## src/rtl/adder_share_pkg.sv

```systemverilog
// Shared types and constants for the shared-adder arbiter.
// The S1 operand register layout lives here so the top and any future
// consumers agree on field order.
package adder_share_pkg;

  localparam int N    = 64;
  localparam int NREQ = 4;
  localparam int TAGW = 5;
  localparam int IDW  = $clog2(NREQ);

  typedef struct packed {
    logic            vld;
    logic            sub;
    logic [IDW-1:0]  id;
    logic [TAGW-1:0] tag;
    logic [N-1:0]    a;
    logic [N-1:0]    b;
  } s1_t;

  // Round-robin successor, wrapping NREQ-1 -> 0 (NREQ need not be a power of 2)
  function automatic logic [IDW-1:0] rr_next(input logic [IDW-1:0] idx);
    return (int'(idx) == NREQ - 1) ? '0 : idx + IDW'(1);
  endfunction

endpackage

```

## src/rtl/adder_share_arbiter_rr.sv

```systemverilog
// Round-robin arbiter: grants the first asserted request found when scanning
// upward from ptr with wrap-around. Purely combinational; the caller owns ptr.
module rr_arbiter #(
  parameter int  NREQ = 4,
  localparam int IDW  = $clog2(NREQ)
) (
  input  logic [NREQ-1:0] req,
  input  logic [IDW-1:0]  ptr,
  input  logic            en,
  output logic [NREQ-1:0] gnt,
  output logic [IDW-1:0]  gnt_idx,
  output logic            any
);

  // Scan from ptr upward; first hit wins, nothing granted when disabled
  always_comb begin
    gnt     = '0;
    gnt_idx = '0;
    any     = 1'b0;
    if (en) begin
      for (int k = 0; k < NREQ; k++) begin
        if (!any && req[(int'(ptr) + k) % NREQ]) begin
          any                            = 1'b1;
          gnt[(int'(ptr) + k) % NREQ]    = 1'b1;
          gnt_idx                        = IDW'((int'(ptr) + k) % NREQ);
        end
      end
    end
  end

endmodule

```

## src/rtl/adder_share_arbiter.sv

```systemverilog
// One N-bit adder shared by NREQ requesters. Round-robin grant into an
// operand register (S1), then the sum register (S2) which is the output.
// Optional subtract support is built when ADDARB_SUB_EN is defined;
// otherwise req_sub is ignored and only the plain adder is present.
module adder_share_arbiter #(
  parameter int  N    = adder_share_pkg::N,
  parameter int  NREQ = adder_share_pkg::NREQ,
  parameter int  TAGW = adder_share_pkg::TAGW,
  localparam int IDW  = $clog2(NREQ)
) (
  input  logic                 clk,
  input  logic                 rst_n,
  input  logic [NREQ-1:0]      req_valid,
  output logic [NREQ-1:0]      req_ready,
  input  logic [NREQ*N-1:0]    req_a,
  input  logic [NREQ*N-1:0]    req_b,
  input  logic [NREQ*TAGW-1:0] req_tag,
  input  logic [NREQ-1:0]      req_sub,
  output logic                 rsp_valid,
  input  logic                 rsp_ready,
  output logic [N:0]           rsp_sum,
  output logic [IDW-1:0]       rsp_id,
  output logic [TAGW-1:0]      rsp_tag
);
  import adder_share_pkg::s1_t;
  import adder_share_pkg::rr_next;

  // s1_t is sized from the package; reject overrides that would not fit it
  if (N != adder_share_pkg::N || NREQ != adder_share_pkg::NREQ ||
      TAGW != adder_share_pkg::TAGW) begin : g_param_chk
    $error("adder_share_arbiter parameters must match adder_share_pkg");
  end

  s1_t             s1_q, s1_d;
  logic            rsp_vld_q, rsp_vld_d;
  logic [N:0]      sum_q, sum_d;
  logic [IDW-1:0]  id_q, id_d;
  logic [TAGW-1:0] tag_q, tag_d;
  logic [IDW-1:0]  rr_ptr_q, rr_ptr_d;

  logic            adv1, adv2, arb_en;
  logic [NREQ-1:0] gnt;
  logic [IDW-1:0]  gnt_idx;
  logic            gnt_any;
  logic [N:0]      sum_s1;

  // S2 can take a new value when empty or draining; S1 when empty or moving on
  assign adv2   = !rsp_vld_q || rsp_ready;
  assign adv1   = !s1_q.vld || adv2;
  // no grants while reset is held, so nothing looks accepted during reset
  assign arb_en = adv1 && rst_n;

  rr_arbiter #(.NREQ(NREQ)) u_arb (
    .req     (req_valid),
    .ptr     (rr_ptr_q),
    .en      (arb_en),
    .gnt     (gnt),
    .gnt_idx (gnt_idx),
    .any     (gnt_any)
  );

  assign req_ready = gnt;

`ifdef ADDARB_SUB_EN
  // a - b as a + ~b + 1; bit N then reads as the no-borrow flag
  assign sum_s1 = {1'b0, s1_q.a} + {1'b0, (s1_q.sub ? ~s1_q.b : s1_q.b)}
                + {{N{1'b0}}, s1_q.sub};
`else
  assign sum_s1 = {1'b0, s1_q.a} + {1'b0, s1_q.b};
  logic unused_sub;
  assign unused_sub = ^{req_sub, s1_q.sub};
`endif

  // S1 load: capture the granted requester's operands when S1 can advance
  always_comb begin
    s1_d = s1_q;
    if (adv1) begin
      s1_d.vld = gnt_any;
      if (gnt_any) begin
        s1_d.id  = gnt_idx;
        s1_d.tag = req_tag[int'(gnt_idx) * TAGW +: TAGW];
        s1_d.a   = req_a[int'(gnt_idx) * N +: N];
        s1_d.b   = req_b[int'(gnt_idx) * N +: N];
`ifdef ADDARB_SUB_EN
        s1_d.sub = req_sub[gnt_idx];
`else
        s1_d.sub = 1'b0;
`endif
      end
    end
  end

  // S2 load: result register holds under backpressure and when empty
  always_comb begin
    rsp_vld_d = rsp_vld_q;
    sum_d     = sum_q;
    id_d      = id_q;
    tag_d     = tag_q;
    if (adv2) begin
      rsp_vld_d = s1_q.vld;
      if (s1_q.vld) begin
        sum_d = sum_s1;
        id_d  = s1_q.id;
        tag_d = s1_q.tag;
      end
    end
  end

  // pointer moves past the winner only on an actual accept
  always_comb begin
    rr_ptr_d = gnt_any ? rr_next(gnt_idx) : rr_ptr_q;
  end

  // pipeline and pointer state; reset drops everything in flight
  always_ff @(posedge clk or negedge rst_n) begin
    if (!rst_n) begin
      s1_q      <= '0;
      rsp_vld_q <= 1'b0;
      sum_q     <= '0;
      id_q      <= '0;
      tag_q     <= '0;
      rr_ptr_q  <= '0;
    end else begin
      s1_q      <= s1_d;
      rsp_vld_q <= rsp_vld_d;
      sum_q     <= sum_d;
      id_q      <= id_d;
      tag_q     <= tag_d;
      rr_ptr_q  <= rr_ptr_d;
    end
  end

  assign rsp_valid = rsp_vld_q;
  assign rsp_sum   = sum_q;
  assign rsp_id    = id_q;
  assign rsp_tag   = tag_q;

endmodule
```

## config.mk

```make
export PLATFORM = asap7
export DESIGN_NAME = adder_share_arbiter
export DESIGN_NICKNAME = d
export VERILOG_FILES = /design/src/rtl/adder_share_pkg.sv /design/src/rtl/adder_share_arbiter_rr.sv /design/src/rtl/adder_share_arbiter.sv
export SDC_FILE = /design/constraint.sdc
export NUM_CORES = 1
export LEC_CHECK = 0
export BUFFER_PORTS_ARGS = -buffer_cell BUFx2_ASAP7_75t_R
export CAP_MARGIN = 20
export CORE_ASPECT_RATIO = 0.8
export CORE_MARGIN = 2
export CORE_UTILIZATION = 54
export CORNER = BC
export DETAILED_ROUTE_END_ITERATION = 6
export PLACE_DENSITY_LB_ADDON = 0.2
export SYNTH_ARGS = -nofsm -noshare
export SYNTH_HDL_FRONTEND = slang
export SYNTH_SLANG_ARGS = --single-unit
export TNS_END_PERCENT = 1
```

## constraint.sdc

```tcl
# times in ps, capacitances in fF
create_clock -name clk -period 300 [get_ports clk]
set_clock_uncertainty 5 [all_clocks]
set_input_delay 30 -clock clk [delete_from_list [all_inputs] [get_ports clk]]
set_output_delay 30 -clock clk [all_outputs]
set_load 1 [all_outputs]
```

# ---- After elaboration in Yosys (flattened, before gate mapping)
# Index checks and enable logic that the tools add are counted.
dict set report totals {
  register_bits 211
  wordCells 95
}
dict set report op_classes {
  n_addsub 5
  n_mul 1
  magnitude_cmp 8
  n_eq_ne 1
  shifts 3
  muxes 41
  bitwise_logic 6
  reduce_logical 20
}
# op n
set op_table {}
lappend op_table {{variable part select 256 x 9 -> 64 bit} 2}
lappend op_table {{adder 64 x 64 -> 65 bit} 1}
lappend op_table {{2-to-1 mux 4 bit} 8}
lappend op_table {{variable part select 20 x 6 -> 5 bit} 1}
lappend op_table {{2-to-1 mux 1 bit} 19}
lappend op_table {{< comparator 3 x 4 -> 1 bit (second input constant)} 3}
lappend op_table {{2-to-1 mux 2 bit} 6}
lappend op_table {{OR 4 bit} 3}
lappend op_table {{>= comparator 3 x 1 -> 1 bit (second input constant)} 3}
lappend op_table {{binary-select mux 1 bit (select 2 bit)} 4}
lappend op_table {{demux 1 bit (select 2 bit)} 4}
lappend op_table {{logical AND 1 bit} 8}
lappend op_table {{OR reduction 2 bit} 3}
lappend op_table {{logical NOT 1 bit} 5}
lappend op_table {{multiplier 2 x 3 -> 5 bit (second input constant)} 1}
lappend op_table {{adder 2 x 1 -> 2 bit (second input constant)} 2}
lappend op_table {{adder 2 bit (second input constant)} 2}
lappend op_table {{AND reduction 2 bit} 2}
lappend op_table {{AND 1 bit (first input constant)} 3}
lappend op_table {{< comparator 2 x 3 -> 1 bit (second input constant)} 1}
lappend op_table {{equality test 2 x 1 -> 1 bit (second input constant)} 1}
lappend op_table {{>= comparator 2 x 1 -> 1 bit (second input constant)} 1}
lappend op_table {{logical OR 1 bit} 2}

# ---- Depth between registers and ports, before layout
# Gate-level depths: netlist of run 1.
dict set report logic_depth {
  word_depth 19
  ltp_mapped 12
  mapped_depth_nobuf 10
}

# ---- By module
# A second synthesis of run 1 with hierarchy kept.
dict set report hier_totals {
  hier_cells 2475
  area_unflattened_um2 298.875
}
# module n_inst cells_each area_per_inst_um2
set modules_own_cells {}
lappend modules_own_cells {adder_share_arbiter 1 2435 294.983}
lappend modules_own_cells {rr_arbiter 1 40 3.893}

# ---- Worst setup path after synthesis of run 1
# OpenSTA, ideal clock, no wires.
dict set report synth_timing {
  path_type {reg-to-reg}
  start {register s1_q[64] (netlist name)}
  end {register sum_q[42] (netlist: rsp_sum[42])}
  setup_ps 14.7
  t_arrival_ps 260.4
  required_ps 280.3
  setup_slack_ps 19.9
  stages_incl_launch_ff 11
  n_path_buf 0
  period_less_slack_ps 280.1
  path_cell_list {DFFASRHQNx1 NOR2x1 FAx1 MAJx2 NOR2x1 OA211x2 OA21x2 AO221x1 AO221x1 XNOR2x2 OA21x2}
}
dict set report synth_between {
  elab_chain_len 1
}
# item line_no
set synth_rtl {}
lappend synth_rtl {{start, declared} adder_share_arbiter.sv:34} ;# s1_t s1_q, s1_d;
lappend synth_rtl {{start signal, assigned} adder_share_arbiter.sv:117} ;# s1_q <= '0;
lappend synth_rtl {{start signal, assigned} adder_share_arbiter.sv:124} ;# s1_q <= s1_d;
lappend synth_rtl {{adder 64 x 64 -> 65 bit} adder_share_arbiter.sv:69} ;# assign sum_s1 = {1'b0, s1_q.a} + {1'b0, s1_q.b};
lappend synth_rtl {{end signal, assigned} adder_share_arbiter.sv:126} ;# sum_q <= sum_d;
lappend synth_rtl {{end, declared} adder_share_arbiter.sv:36} ;# logic [N:0] sum_q, sum_d;
# Every way passes these cells.
# A chain may end at the register's enable or synchronous reset.

# ---- Worst setup path after layout of run 1
dict set report layout_timing {
  start {register rr_ptr_q[1]}
  end {register s1_q[90] (netlist name)}
}
dict set report layout_between {
  elab_chain_len 17
  word_cells_on_any_way 35
  classes_between {3 x add/sub; 1 x shift; 24 x mux; 7 x reduce/logical}
}
# item line_no
set layout_rtl {}
lappend layout_rtl {{start, declared} adder_share_arbiter.sv:39} ;# logic [IDW-1:0] rr_ptr_q, rr_ptr_d;
lappend layout_rtl {{start signal, assigned} adder_share_arbiter.sv:129} ;# rr_ptr_q <= rr_ptr_d;
lappend layout_rtl {{parallel branches: the longest is 17 deep, another holds adder 2 x 1 -> 2 bit} -}
# Several ways; the timed one is not identified. The select of a mux whose other input is x is not followed.

==> metrics, run 1 <==
result of the run finished with violations; violations in the final reports setup timing; wire length on M2 2740 um; relative contribution of combinational cells to total power 0.694; kind of start point of the critical path register; proportion of layout cells with a drive suffix above 1 0.585; total routed wirelength 9260 um; area share of the largest cell type after synthesis 0.298; Synth async-reset ratio 1.00; Internal 5680 uW; max_cap viols 0; Antenna Diode Count 0; TritonCTS clock tree done; largest net degree at the start of global routing 97; Max Clk Rate about 3200 MHz; number of nets in the final layout 3827; GPL Wtd Cong 0.628; clock share of power 0.083; number of max-slew violations in the final report 0; worst reg2reg endpoint s1_q[90]; post-synthesis average cell area 0.130 um2; Post-synth top flop DFFASRHQNx1; number of instances in the synthesized netlist 2065; Net Switching 3950 uW; half-perimeter wire length of the detailed placement result between 6000 and 7000 um; CP endpoint kind register; period utilization 1.05; reg-to-reg slack, setup -14 ps; H-tree level count 1; number of clock sinks 211; Post-Place Setup Slack -14.5 ps; Required @ worst endpoint approximately 360 ps; die span in x 28.9 um; Top Layer Used M6; number of cell instances on the worst register-to-register path 11; length of the first detailed-routing pass in iterations 7; Max rail drop VDD 0.00831 V; Switching Fraction 0.410; total I/O pin count 620; wire length of the first global-routing pass 12900 um; setup repair after global routing missed its margin true; number of warnings reported in the yosys synthesis log 1; clock-pin transition on the worst setup and hold timing paths roughly 16 ps; overall die area a little under 700 um2; largest driver fanout on the critical path 53; total core area 490 um2; row count 73; slew at the pin with the worst max-slew slack 212 ps; area taken by flip-flops and latches 80.0 um2; filler cell count 2317; number of instances on the worst hold path 4; Die Height between 20 and 25 um; number of synthesized register bits around 210; final-layout worst hold slack between 1.5 and 2 ps; number of global-route vias before repair 24400; Final setup violation count between 60 and 70; HP Start req_b[220]; power per cell area about 26000 mW/mm2; cts bufs inserted 13; detailed-routed wire length on M4 1530 um; share of the yosys chip area belonging to registers 0.298; max-slew headroom at the worst pin 0.338; final critical delay including setup and external delays 314 ps; top cell type by total area after synthesis DFFASRHQNx1; Sequential Power Share 0.223; insertion delay to the later sink of the worst-skew pair 66 ps; number of unique standard cell types used by synthesis 43; Hold Path End s1_q[28]; PortBufs 615; Reg-to-Reg Start rr_ptr_q[1]; mean number of vias per cell a little under 8; leak pwr roughly 0.21 uW; Initial DRC Count 744; routed length per instance 2.70 um; DRT antenna net count 0; M3 Wirelength 4270 um; total via count in the routed design 26800; DRC viols 0; area growth from synthesis to layout 36.7%; clock root buffer master BUFx8; synthesized cell area about 270 um2; Clock Path Buffers 3; hold violation total from the final report 0; fin worst setup slack -14.2 ps; initial core utilization 0.548; gr ovfl total 0; signal arrival time at the worst endpoint 369 ps; CP Class reg2reg; total area of multi-input combinational cells 169 um2; ranking of synthesized cells by area DFFASRHQNx1 30%, AO21x1 9.0%, AO222x2 8.7%; Tot GR Track Use 0.144; worst hold-check path type in2reg
==> worst max-delay path, stage by stage (launching register included) <==
cell         delay, ps
DFFASRHQNx1         46
INVx2                9
BUFx3               14
OR3x1               20
OA21x2              14
OA211x2             25
BUFx6f              14
AND2x4              16
BUFx6f              14
BUFx10              19
AO222x2             55
AO21x1              18
==> per-layer routing <==
layer / vias to the layer above / global-route usage
M1: 9657 / -
M2: 14100 / 0.302
M3: 2557 / 0.287
M4: 509 / 0.0597
M5: 4 / 0.0582
M6: 0 / 0
M7: - / 0
==> worst max-delay path by stage <==
stage	cells past startpoint	startpoint	slack [ps]	endpoint
global route	15	rr_ptr_q[1]	-12	s1_q[120]
global placement	9	rr_ptr_q[1]	-7	s1_q[30]
detailed placement	9	rr_ptr_q[1]	-15	s1_q[30]
finish	11	rr_ptr_q[1]	-14	s1_q[90]
floorplan	10	s1_q[64]	20	rsp_sum[42]
CTS	8	rr_ptr_q[1]	-14	req_ready[3]
==> power groups by stage <==
stage,registers [uW],clock network (uW),logic [uW]
3_3_place_gp,2160,0,6220
5_1_grt,2180,828,6890
3_5_place_dp,2160,0,6280
2_1_floorplan,2130,0,5120
4_1_cts,2150,798,6460
6_report,2150,798,6680
==> Yosys cell counts, types with 4 or more instances <==
cell type and instances:
AND4x1 60, OA21x2 83, AOI21x1 21, AND2x2 233
AO221x1 28, OA211x2 26, OR4x1 15, AOI221x1 10
NOR3x1 4, AO21x2 65, AND3x1 31, OAI22x1 6
OR2x2 41, OA22x2 5, XNOR2x2 46, DFFASRHQNx1 211
NAND3x1 5, XOR2x2 73, BUFx2 117, AO222x2 133
AO22x1 5, AOI22x1 6, OAI21x1 34, NAND2x1 123
OA31x2 8, AO21x1 276, OR3x1 33, NOR2x1 41
AOI211x1 18, BUFx6f 10, AO211x2 7, INVx1 230
MAJx2 41
==> state kept, by name (all words and copies together) (netlist names) <==
signal     count
rr_ptr_q       2
rsp_tag        5
s1_q         136
rsp_valid      1
rsp_sum       65
rsp_id         2
==> logic make-up (layout without fill, tap and decap cells) <==
family,Yosys count,count (layout),synth area share
simple gates,592,592,0.200
xor+xnor,119,119,0.0711
buf+inv,359,1372,0.0754
other cells,1,211,0.000163
fa+ha+maj,42,42,0.0208
flops,211,211,0.298
compound gates,741,741,0.334
==> cell type report <==
| type | instances | area share |
|---|---|---|
| clock buffer | 18 | 0.0122 |
| timing repair buffer | 1122 | 0.244 |
| sequential | 211 | 0.218 |
| inverter | 230 | 0.0275 |
| tap | 146 | 0.0116 |
| multi-input combinational | 1494 | 0.461 |
| tie | 211 | 0.0252 |
| clock inverter | 2 | 0.000676 |
==> stage by stage <==
stage                     power (uW)  instances  setup TNS, ps  cell area, um2   util
after floorplan                 7260       2275              0             277      -
after global placement          8380       3002          -84.5             327  0.668
after detailed placement        8440       3002           -406             327  0.668
after CTS                       9410       3392          -15.5             359  0.733
after global routing            9890       3434           -354             367  0.749
final                           9630       3434           -390             367  0.749
==> what timing repair did <==
action,4_1_cts,5_1_grt
hold buffers,368,9
endpoints found under the hold margin,135,9
cloned,0,12
setup endpoints to repair,75,125
resized for setup,8,60
pin swaps,1,27
setup buffers,3,22
==> cell usage in the layout (no fill, tap or decap), drive strengths merged, types with 46 or more instances in the layout <==
| master | Yosys | layout |
|---|---|---|
| AND2 | 234 | 234 |
| AND4 | 60 | 60 |
| AO21 | 341 | 341 |
| AO222 | 133 | 133 |
| BUF | 129 | 1140 |
| DFFASRHQN | 211 | 211 |
| INV | 230 | 232 |
| NAND2 | 123 | 123 |
| OA21 | 83 | 83 |
| TIEHI | 1 | 211 |
| XNOR2 | 46 | 46 |
| XOR2 | 73 | 73 |
Power figures use the tool's default switching activity.
==> inputs of run 2 (changes only) <==
--- a/config.mk
+++ b/config.mk
@@ -15,5 +15,7 @@
 export PLACE_DENSITY_LB_ADDON = 0.2
 export SYNTH_ARGS = -nofsm -noshare
 export SYNTH_HDL_FRONTEND = slang
+export SYNTH_HIERARCHICAL = 1
+export SYNTH_MINIMUM_KEEP_SIZE = 0
 export SYNTH_SLANG_ARGS = --single-unit
 export TNS_END_PERCENT = 1
==> metrics, run 2 <==
total core area 546 um2; Net Switching 3640 uW; DRC viols 0; largest net degree at the start of global routing about 140; clock root buffer master BUFx8; PortBufs 615; mean number of vias per cell between 7 and 8; Final setup violation count 15; commonest cells after routing, fill and taps aside 1019 x BUFx2, 305 x INVx1, 260 x AND2x2, 230 x NAND2x1, 214 x AO21x1; worst hold-check path type in2reg; reg-to-reg slack, setup -10 ps; category of cells accounting for the largest share of critical-path delay simple AND/OR/NAND/NOR gates; result of the run finished with violations; routed length per instance 2.68 um; Die Height 25.0 um; GPL Wtd Cong approximately 0.64; Hold Path End s1_q[12]; length of the first detailed-routing pass in iterations 4; violations in the final reports setup timing; die span in x 30.3 um; Max Clk Rate between 3000 and 4000 MHz; DRT antenna net count 0; Max rail drop VDD 0.00833 V; Reg-to-Reg Start rr_ptr_q[1]; Clock Path Buffers 3; share of the yosys chip area belonging to registers 0.268; largest register by flop count s1_q; initial core utilization 0.548; relative contribution of combinational cells to total power 0.675; number of synthesized register bits about 210; area growth from synthesis to layout 32.0%; overall die area 759 um2; number of nets in the final layout 4232; clock share of power 0.092; Sequential Power Share 0.233; Switching Fraction 0.419; Worst path max stage delay 43 ps; largest driver fanout on the critical path 72; number of cell instances on the worst register-to-register path 11; Post-synth top flop DFFASRHQNx1; Required @ worst endpoint 356 ps; fin worst setup slack -9.70 ps; H-tree level count 1; period utilization 1.03; CP Cell Sequence INVx2 > INVx1 > OA211x2 > OR3x1 > AND4x2 > BUFx6f > AND2x2 > AO21x1 > AND3x1 > AO221x1 > BUFx2; CP Class reg2reg; number of global-route vias before repair 26500; Tot GR Track Use 0.156; synthesized cell area 299 um2; ranking of synthesized cells by area DFFASRHQNx1 27%, AND2x2 7.7%, NAND2x1 6.8%; launch point of the critical path rr_ptr_q[1]; CP Buf/Inv Count 4; clock-pin transition on the worst setup and hold timing paths 18 ps; area taken by flip-flops and latches 80.0 um2; slew at the pin with the worst max-slew slack 201 ps; number of unique standard cell types used by synthesis 53; Critical Path Slowest Stage Cell DFFASRHQNx1; final critical delay including setup and external delays 310 ps; total area of multi-input combinational cells 192 um2; power per cell area 22000 mW/mm2; most common cell after layout, fill and taps aside BUFx2; most frequent cell after synthesis INVx1; max-slew headroom at the worst pin 0.370; post-synthesis average cell area 0.121 um2; number of clock sinks ~210; gr ovfl total 0; final-layout worst hold slack 0.139 ps; total via count in the routed design slightly below 30000; kind of start point of the critical path register; TritonCTS clock tree done; cts bufs inserted 13; total routed wirelength 10400 um; insertion delay to the later sink of the worst-skew pair just under 70 ps; filler cell count between 2000 and 3000; number of max-slew violations in the final report 0; proportion of layout cells with a drive suffix above 1 0.525; row count 77; HP Start req_b[140]; Commonest cells post-synth 309 x INVx1, 264 x AND2x2, 231 x NAND2x1, 215 x AO21x1, 211 x DFFASRHQNx1; Internal 5050 uW; Antenna Diode Count 0; placement-stage cell area 359 um2; Synth async-reset ratio 1.00; worst reg2reg endpoint s1_q[48]; CP endpoint kind register; number of instances in the synthesized netlist 2475; leak pwr 0.231 uW; setup repair after global routing missed its margin true; number of instances on the worst hold path 4; total I/O pin count 620; max_cap viols 0; Initial DRC Count 1119; area share of the largest cell type after synthesis 0.268; signal arrival time at the worst endpoint ~370 ps; wire length of the first global-routing pass 15000 um; half-perimeter wire length of the detailed placement result approximately 8500 um; number of warnings reported in the yosys synthesis log 33; number of flip-flops under the largest register name 136; hold violation total from the final report 0; top cell type by total area after synthesis DFFASRHQNx1; area of all placed cells without fillers 395 um2
==> run 2: logic make-up after synthesis <==
group | after synthesis | synth area share
buffers and inverters | 481 | 0.0898
adders and majority gates | 36 | 0.0160
and+or+nand+nor | 858 | 0.258
xor gates and xnor gates | 118 | 0.0634
other | 1 | 0.000146
AOI/OAI and AO/OA | 770 | 0.305
DFF | 211 | 0.268
==> run 2: through the flow <==
stage / power, uW / std cells / TNS (ps) / utilization / setup WS [ps]
finish: 8680 / 3887 / -59.3 / 0.723 / -9.70
floorplan: 6320 / 2685 / 0 / - / 10.3
global placement: 7440 / 3460 / 0 / 0.658 / 7.52
CTS: 8600 / 3881 / 0 / 0.721 / 0.254
global route: 8940 / 3887 / -38.2 / 0.723 / -5.48
detailed placement: 7510 / 3460 / 0 / 0.658 / 5.70
==> run 2: routing by layer <==
metal | GRT usage | vias to the layer above | wire length (um)
M7 | 0 | - | 0
M6 | 0 | 0 | 1
M5 | 0.0568 | 6 | 728
M4 | 0.0873 | 470 | 1960
M3 | 0.280 | 2930 | 4400
M2 | 0.346 | 15500 | 3330
M1 | - | 10800 | -
==> run 2: final cells by class <==
type,instances,share of cell area
multi-input combinational,1782,0.488
timing repair buffer,1159,0.225
sequential,211,0.203
inverter,310,0.0347
tie,211,0.0234
tap,193,0.0143
clock buffer,17,0.0109
clock inverter,4,0.00166
==> run 2: how the worst max path moves through the flow <==
stage / to / slack, ps / cells after the start
2_1_floorplan: rsp_sum[36] / 10 / 11
4_1_cts: rsp_sum[56] / 0.3 / 10
3_5_place_dp: rsp_sum[36] / 6 / 10
6_report: s1_q[48] / -10 / 11
3_3_place_gp: rsp_sum[36] / 8 / 10
5_1_grt: s1_q[91] / -5 / 10
==> run 2: worst min-delay path, stage by stage <==
cell and delay, ps:
BUFx2 10, AO21x1 16, AND3x1 14, AO221x1 16
==> run 2: timing repair <==
item	4_1_cts	5_1_grt
hold buffers	400	3
endpoints found under the hold margin	125	2
gates resized for setup	1	10
pin swaps	0	9
gates cloned	0	1
setup buffers	0	1
endpoints found under the setup margin	1	127
==> run 2: power groups by stage <==
stage | sequential (uW) | combinational, uW | clock (uW)
CTS | 2020 | 5790 | 800
global placement | 2030 | 5420 | 0
global route | 2050 | 6060 | 830
floorplan | 1990 | 4330 | 0
finish | 2020 | 5860 | 802
detailed placement | 2040 | 5470 | 0
==> inputs of run 3 (changes only) <==
--- a/config.mk
+++ b/config.mk
@@ -7,12 +7,15 @@
 export LEC_CHECK = 0
 export BUFFER_PORTS_ARGS = -buffer_cell BUFx2_ASAP7_75t_R
 export CAP_MARGIN = 20
+export CELL_PAD_IN_SITES_DETAIL_PLACEMENT = 0
+export CELL_PAD_IN_SITES_GLOBAL_PLACEMENT = 2
 export CORE_ASPECT_RATIO = 0.8
 export CORE_MARGIN = 2
-export CORE_UTILIZATION = 54
+export CORE_UTILIZATION = 37
 export CORNER = BC
 export DETAILED_ROUTE_END_ITERATION = 6
 export PLACE_DENSITY_LB_ADDON = 0.2
+export SLEW_MARGIN = 10
 export SYNTH_ARGS = -nofsm -noshare
 export SYNTH_HDL_FRONTEND = slang
 export SYNTH_HIERARCHICAL = 1
==> constraint.sdc (replaced) <==
# times in ps, capacitances in fF
create_clock -name clk -period 360 [get_ports clk]
set_clock_uncertainty 5 [all_clocks]
set_input_delay 36 -clock clk [delete_from_list [all_inputs] [get_ports clk]]
set_output_delay 36 -clock clk [all_outputs]
set_load 1 [all_outputs]
==> metrics, run 3 (synthesized netlist as in run 2, its figures left out) <==
DRC viols 0; Max Clk Rate 2770 MHz; number of flip-flops under the largest register name 136; mean number of vias per cell 7.60; row count 93; Reg-to-Reg Start rsp_valid; slew at the pin with the worst max-slew slack between 200 and 250 ps; clock-pin transition on the worst setup and hold timing paths 16 ps; hold violation total from the final report 0; post-CTS setup buffers 0; signal arrival time at the worst endpoint 407 ps; proportion of layout cells with a drive suffix above 1 0.483; power per cell area 18700 mW/mm2; worst hold-check path type in2reg; Tot GR Track Use 0.120; initial core utilization 0.376; violations in the final reports setup timing; Worst path max stage delay 53 ps; total I/O pin count 620; area growth from synthesis to layout 24.7%; leak pwr 0.214 uW; number of instances resized during post-cts repair 0; half-perimeter wire length of the detailed placement result roughly 9400 um; result of the run finished with violations; Die Height 29.4 um; wire length of the first global-routing pass ~16000 um; Antenna Diode Count 0; number of global-route vias before repair 24900; number of clock sinks about 210; M3 Wirelength 4290 um; CP endpoint kind register; setup repair after global routing missed its margin false; DRT antenna net count 0; period utilization 1.00; Final setup violation count 1; Initial DRC Count 763; most common cell after layout, fill and taps aside BUFx2; kind of start point of the critical path register; total via count in the routed design 27600; max_cap viols 0; max-slew headroom at the worst pin 0.292; cts bufs inserted 14; total routed wirelength around 11000 um; TritonCTS clock tree done; fin worst setup slack -0.670 ps; Required @ worst endpoint 406 ps; placement-stage cell area 352 um2; HP Start req_a[179]; Max rail drop VDD 0.00651 V; length of the first detailed-routing pass in iterations 4; largest register by flop count s1_q; total core area 796 um2; routed length per instance slightly above 3 um; die span in x approximately 36 um; largest driver fanout on the critical path 57; GPL Wtd Cong just over 0.6; launch point of the critical path rsp_valid; filler cell count 4679; commonest cells after routing, fill and taps aside 815 x BUFx2, 308 x INVx1, 263 x AND2x2, 230 x NAND2x1, 215 x AO21x1; CP Class reg2reg; wire length on M2 4450 um; insertion delay to the later sink of the worst-skew pair 68 ps; area of all placed cells without fillers 373 um2; CP Cell Sequence OR3x1 > AND2x2 > OA211x2 > BUFx6f > OA211x2 > BUFx2 > OR3x1 > BUFx2 > OAI21x1; Clock Path Buffers 3; largest net degree at the start of global routing 131; clock root buffer master BUFx8; PortBufs 615; number of nets in the final layout 3936; final-layout worst hold slack 3.52 ps; H-tree level count 1; Critical Path Slowest Stage Cell DFFASRHQNx1; overall die area 0.00105 mm2; number of max-slew violations in the final report 0; detailed-routed wire length on M4 1520 um; gr ovfl total 0; final critical delay including setup and external delays 361 ps
-- run 3: cell types whose count changed in the layout (fill, tap and decap cells not counted), sizes merged --
cell     previous run  this run
BUF              1176       878
CKINVDC             1         2
INV               313       315
-- run 3: per-layer routing --
| metal | GRT usage | vias up | part of all wire |
|---|---|---|---|
| M1 | - | 10200 | - |
| M3 | 0.193 | 1938 | 0.39 |
| M4 | 0.0649 | 464 | 0.14 |
| M6 | 0 | 8 | 0.00018 |
| M5 | 0.0533 | 12 | 0.078 |
| M2 | 0.289 | 15000 | 0.40 |
| M7 | 0 | - | 0 |
-- run 3: worst paths after layout --
kind                               to  slack (ps)  cells past startpoint
min in group asynchronous  rsp_sum[6]          12                      3
min reg2reg                 s1_q[129]          35                      1
min                         s1_q[115]           4                      4
max in group asynchronous   s1_q[105]         220                      4
max reg2reg                  s1_q[69]        -0.7                      9
max                          s1_q[69]        -0.7                      9
-- run 3: worst max-delay path, delay by kind of cell (launching register included) --
kind / cells / cell delay [ps]
AOI/OAI and AO/OA: 3 / 95
buffers and inverters: 3 / 58
DFF: 1 / 53
and+or+nand+nor: 3 / 85
-- run 3: area by class of cell --
class | count | area [um2] | area share
Multi-Input combinational cell | 1782 | 192 | 0.516
Sequential cell | 211 | 80.0 | 0.215
Timing Repair Buffer | 862 | 65.5 | 0.176
Inverter | 310 | 13.6 | 0.0366
Tie cell | 211 | 9.23 | 0.0248
Tap cell | 233 | 6.79 | 0.0182
Clock buffer | 16 | 4.30 | 0.0115
Clock inverter | 7 | 1.11 | 0.00297
-- run 3: stage by stage --
step	setup WS [ps]	std cells	power, uW	utilization	setup TNS (ps)
floorplan	70.3	2685	5270	-	0
global placement	46.7	3408	6120	0.443	0
detailed placement	44.0	3408	6150	0.443	0
CTS	27.0	3631	6960	0.468	0
global route	0.719	3632	7210	0.468	0
finish	-0.670	3632	6960	0.468	-0.670
-- run 3: timing repair --
item                                   CTS  global route
setup endpoints to repair                0             0
endpoints found under the hold margin  124             0
hold buffers                           200             0
-- run 3: report_power, final --
part           switching (uW)  leakage [uW]  internal, uW  total (uW)
Combinational            2160         0.184          2290        4450
Clock                     354       0.00487           350         703
Sequential                478        0.0247          1330        1810
Total                    2990         0.214          3980        6960
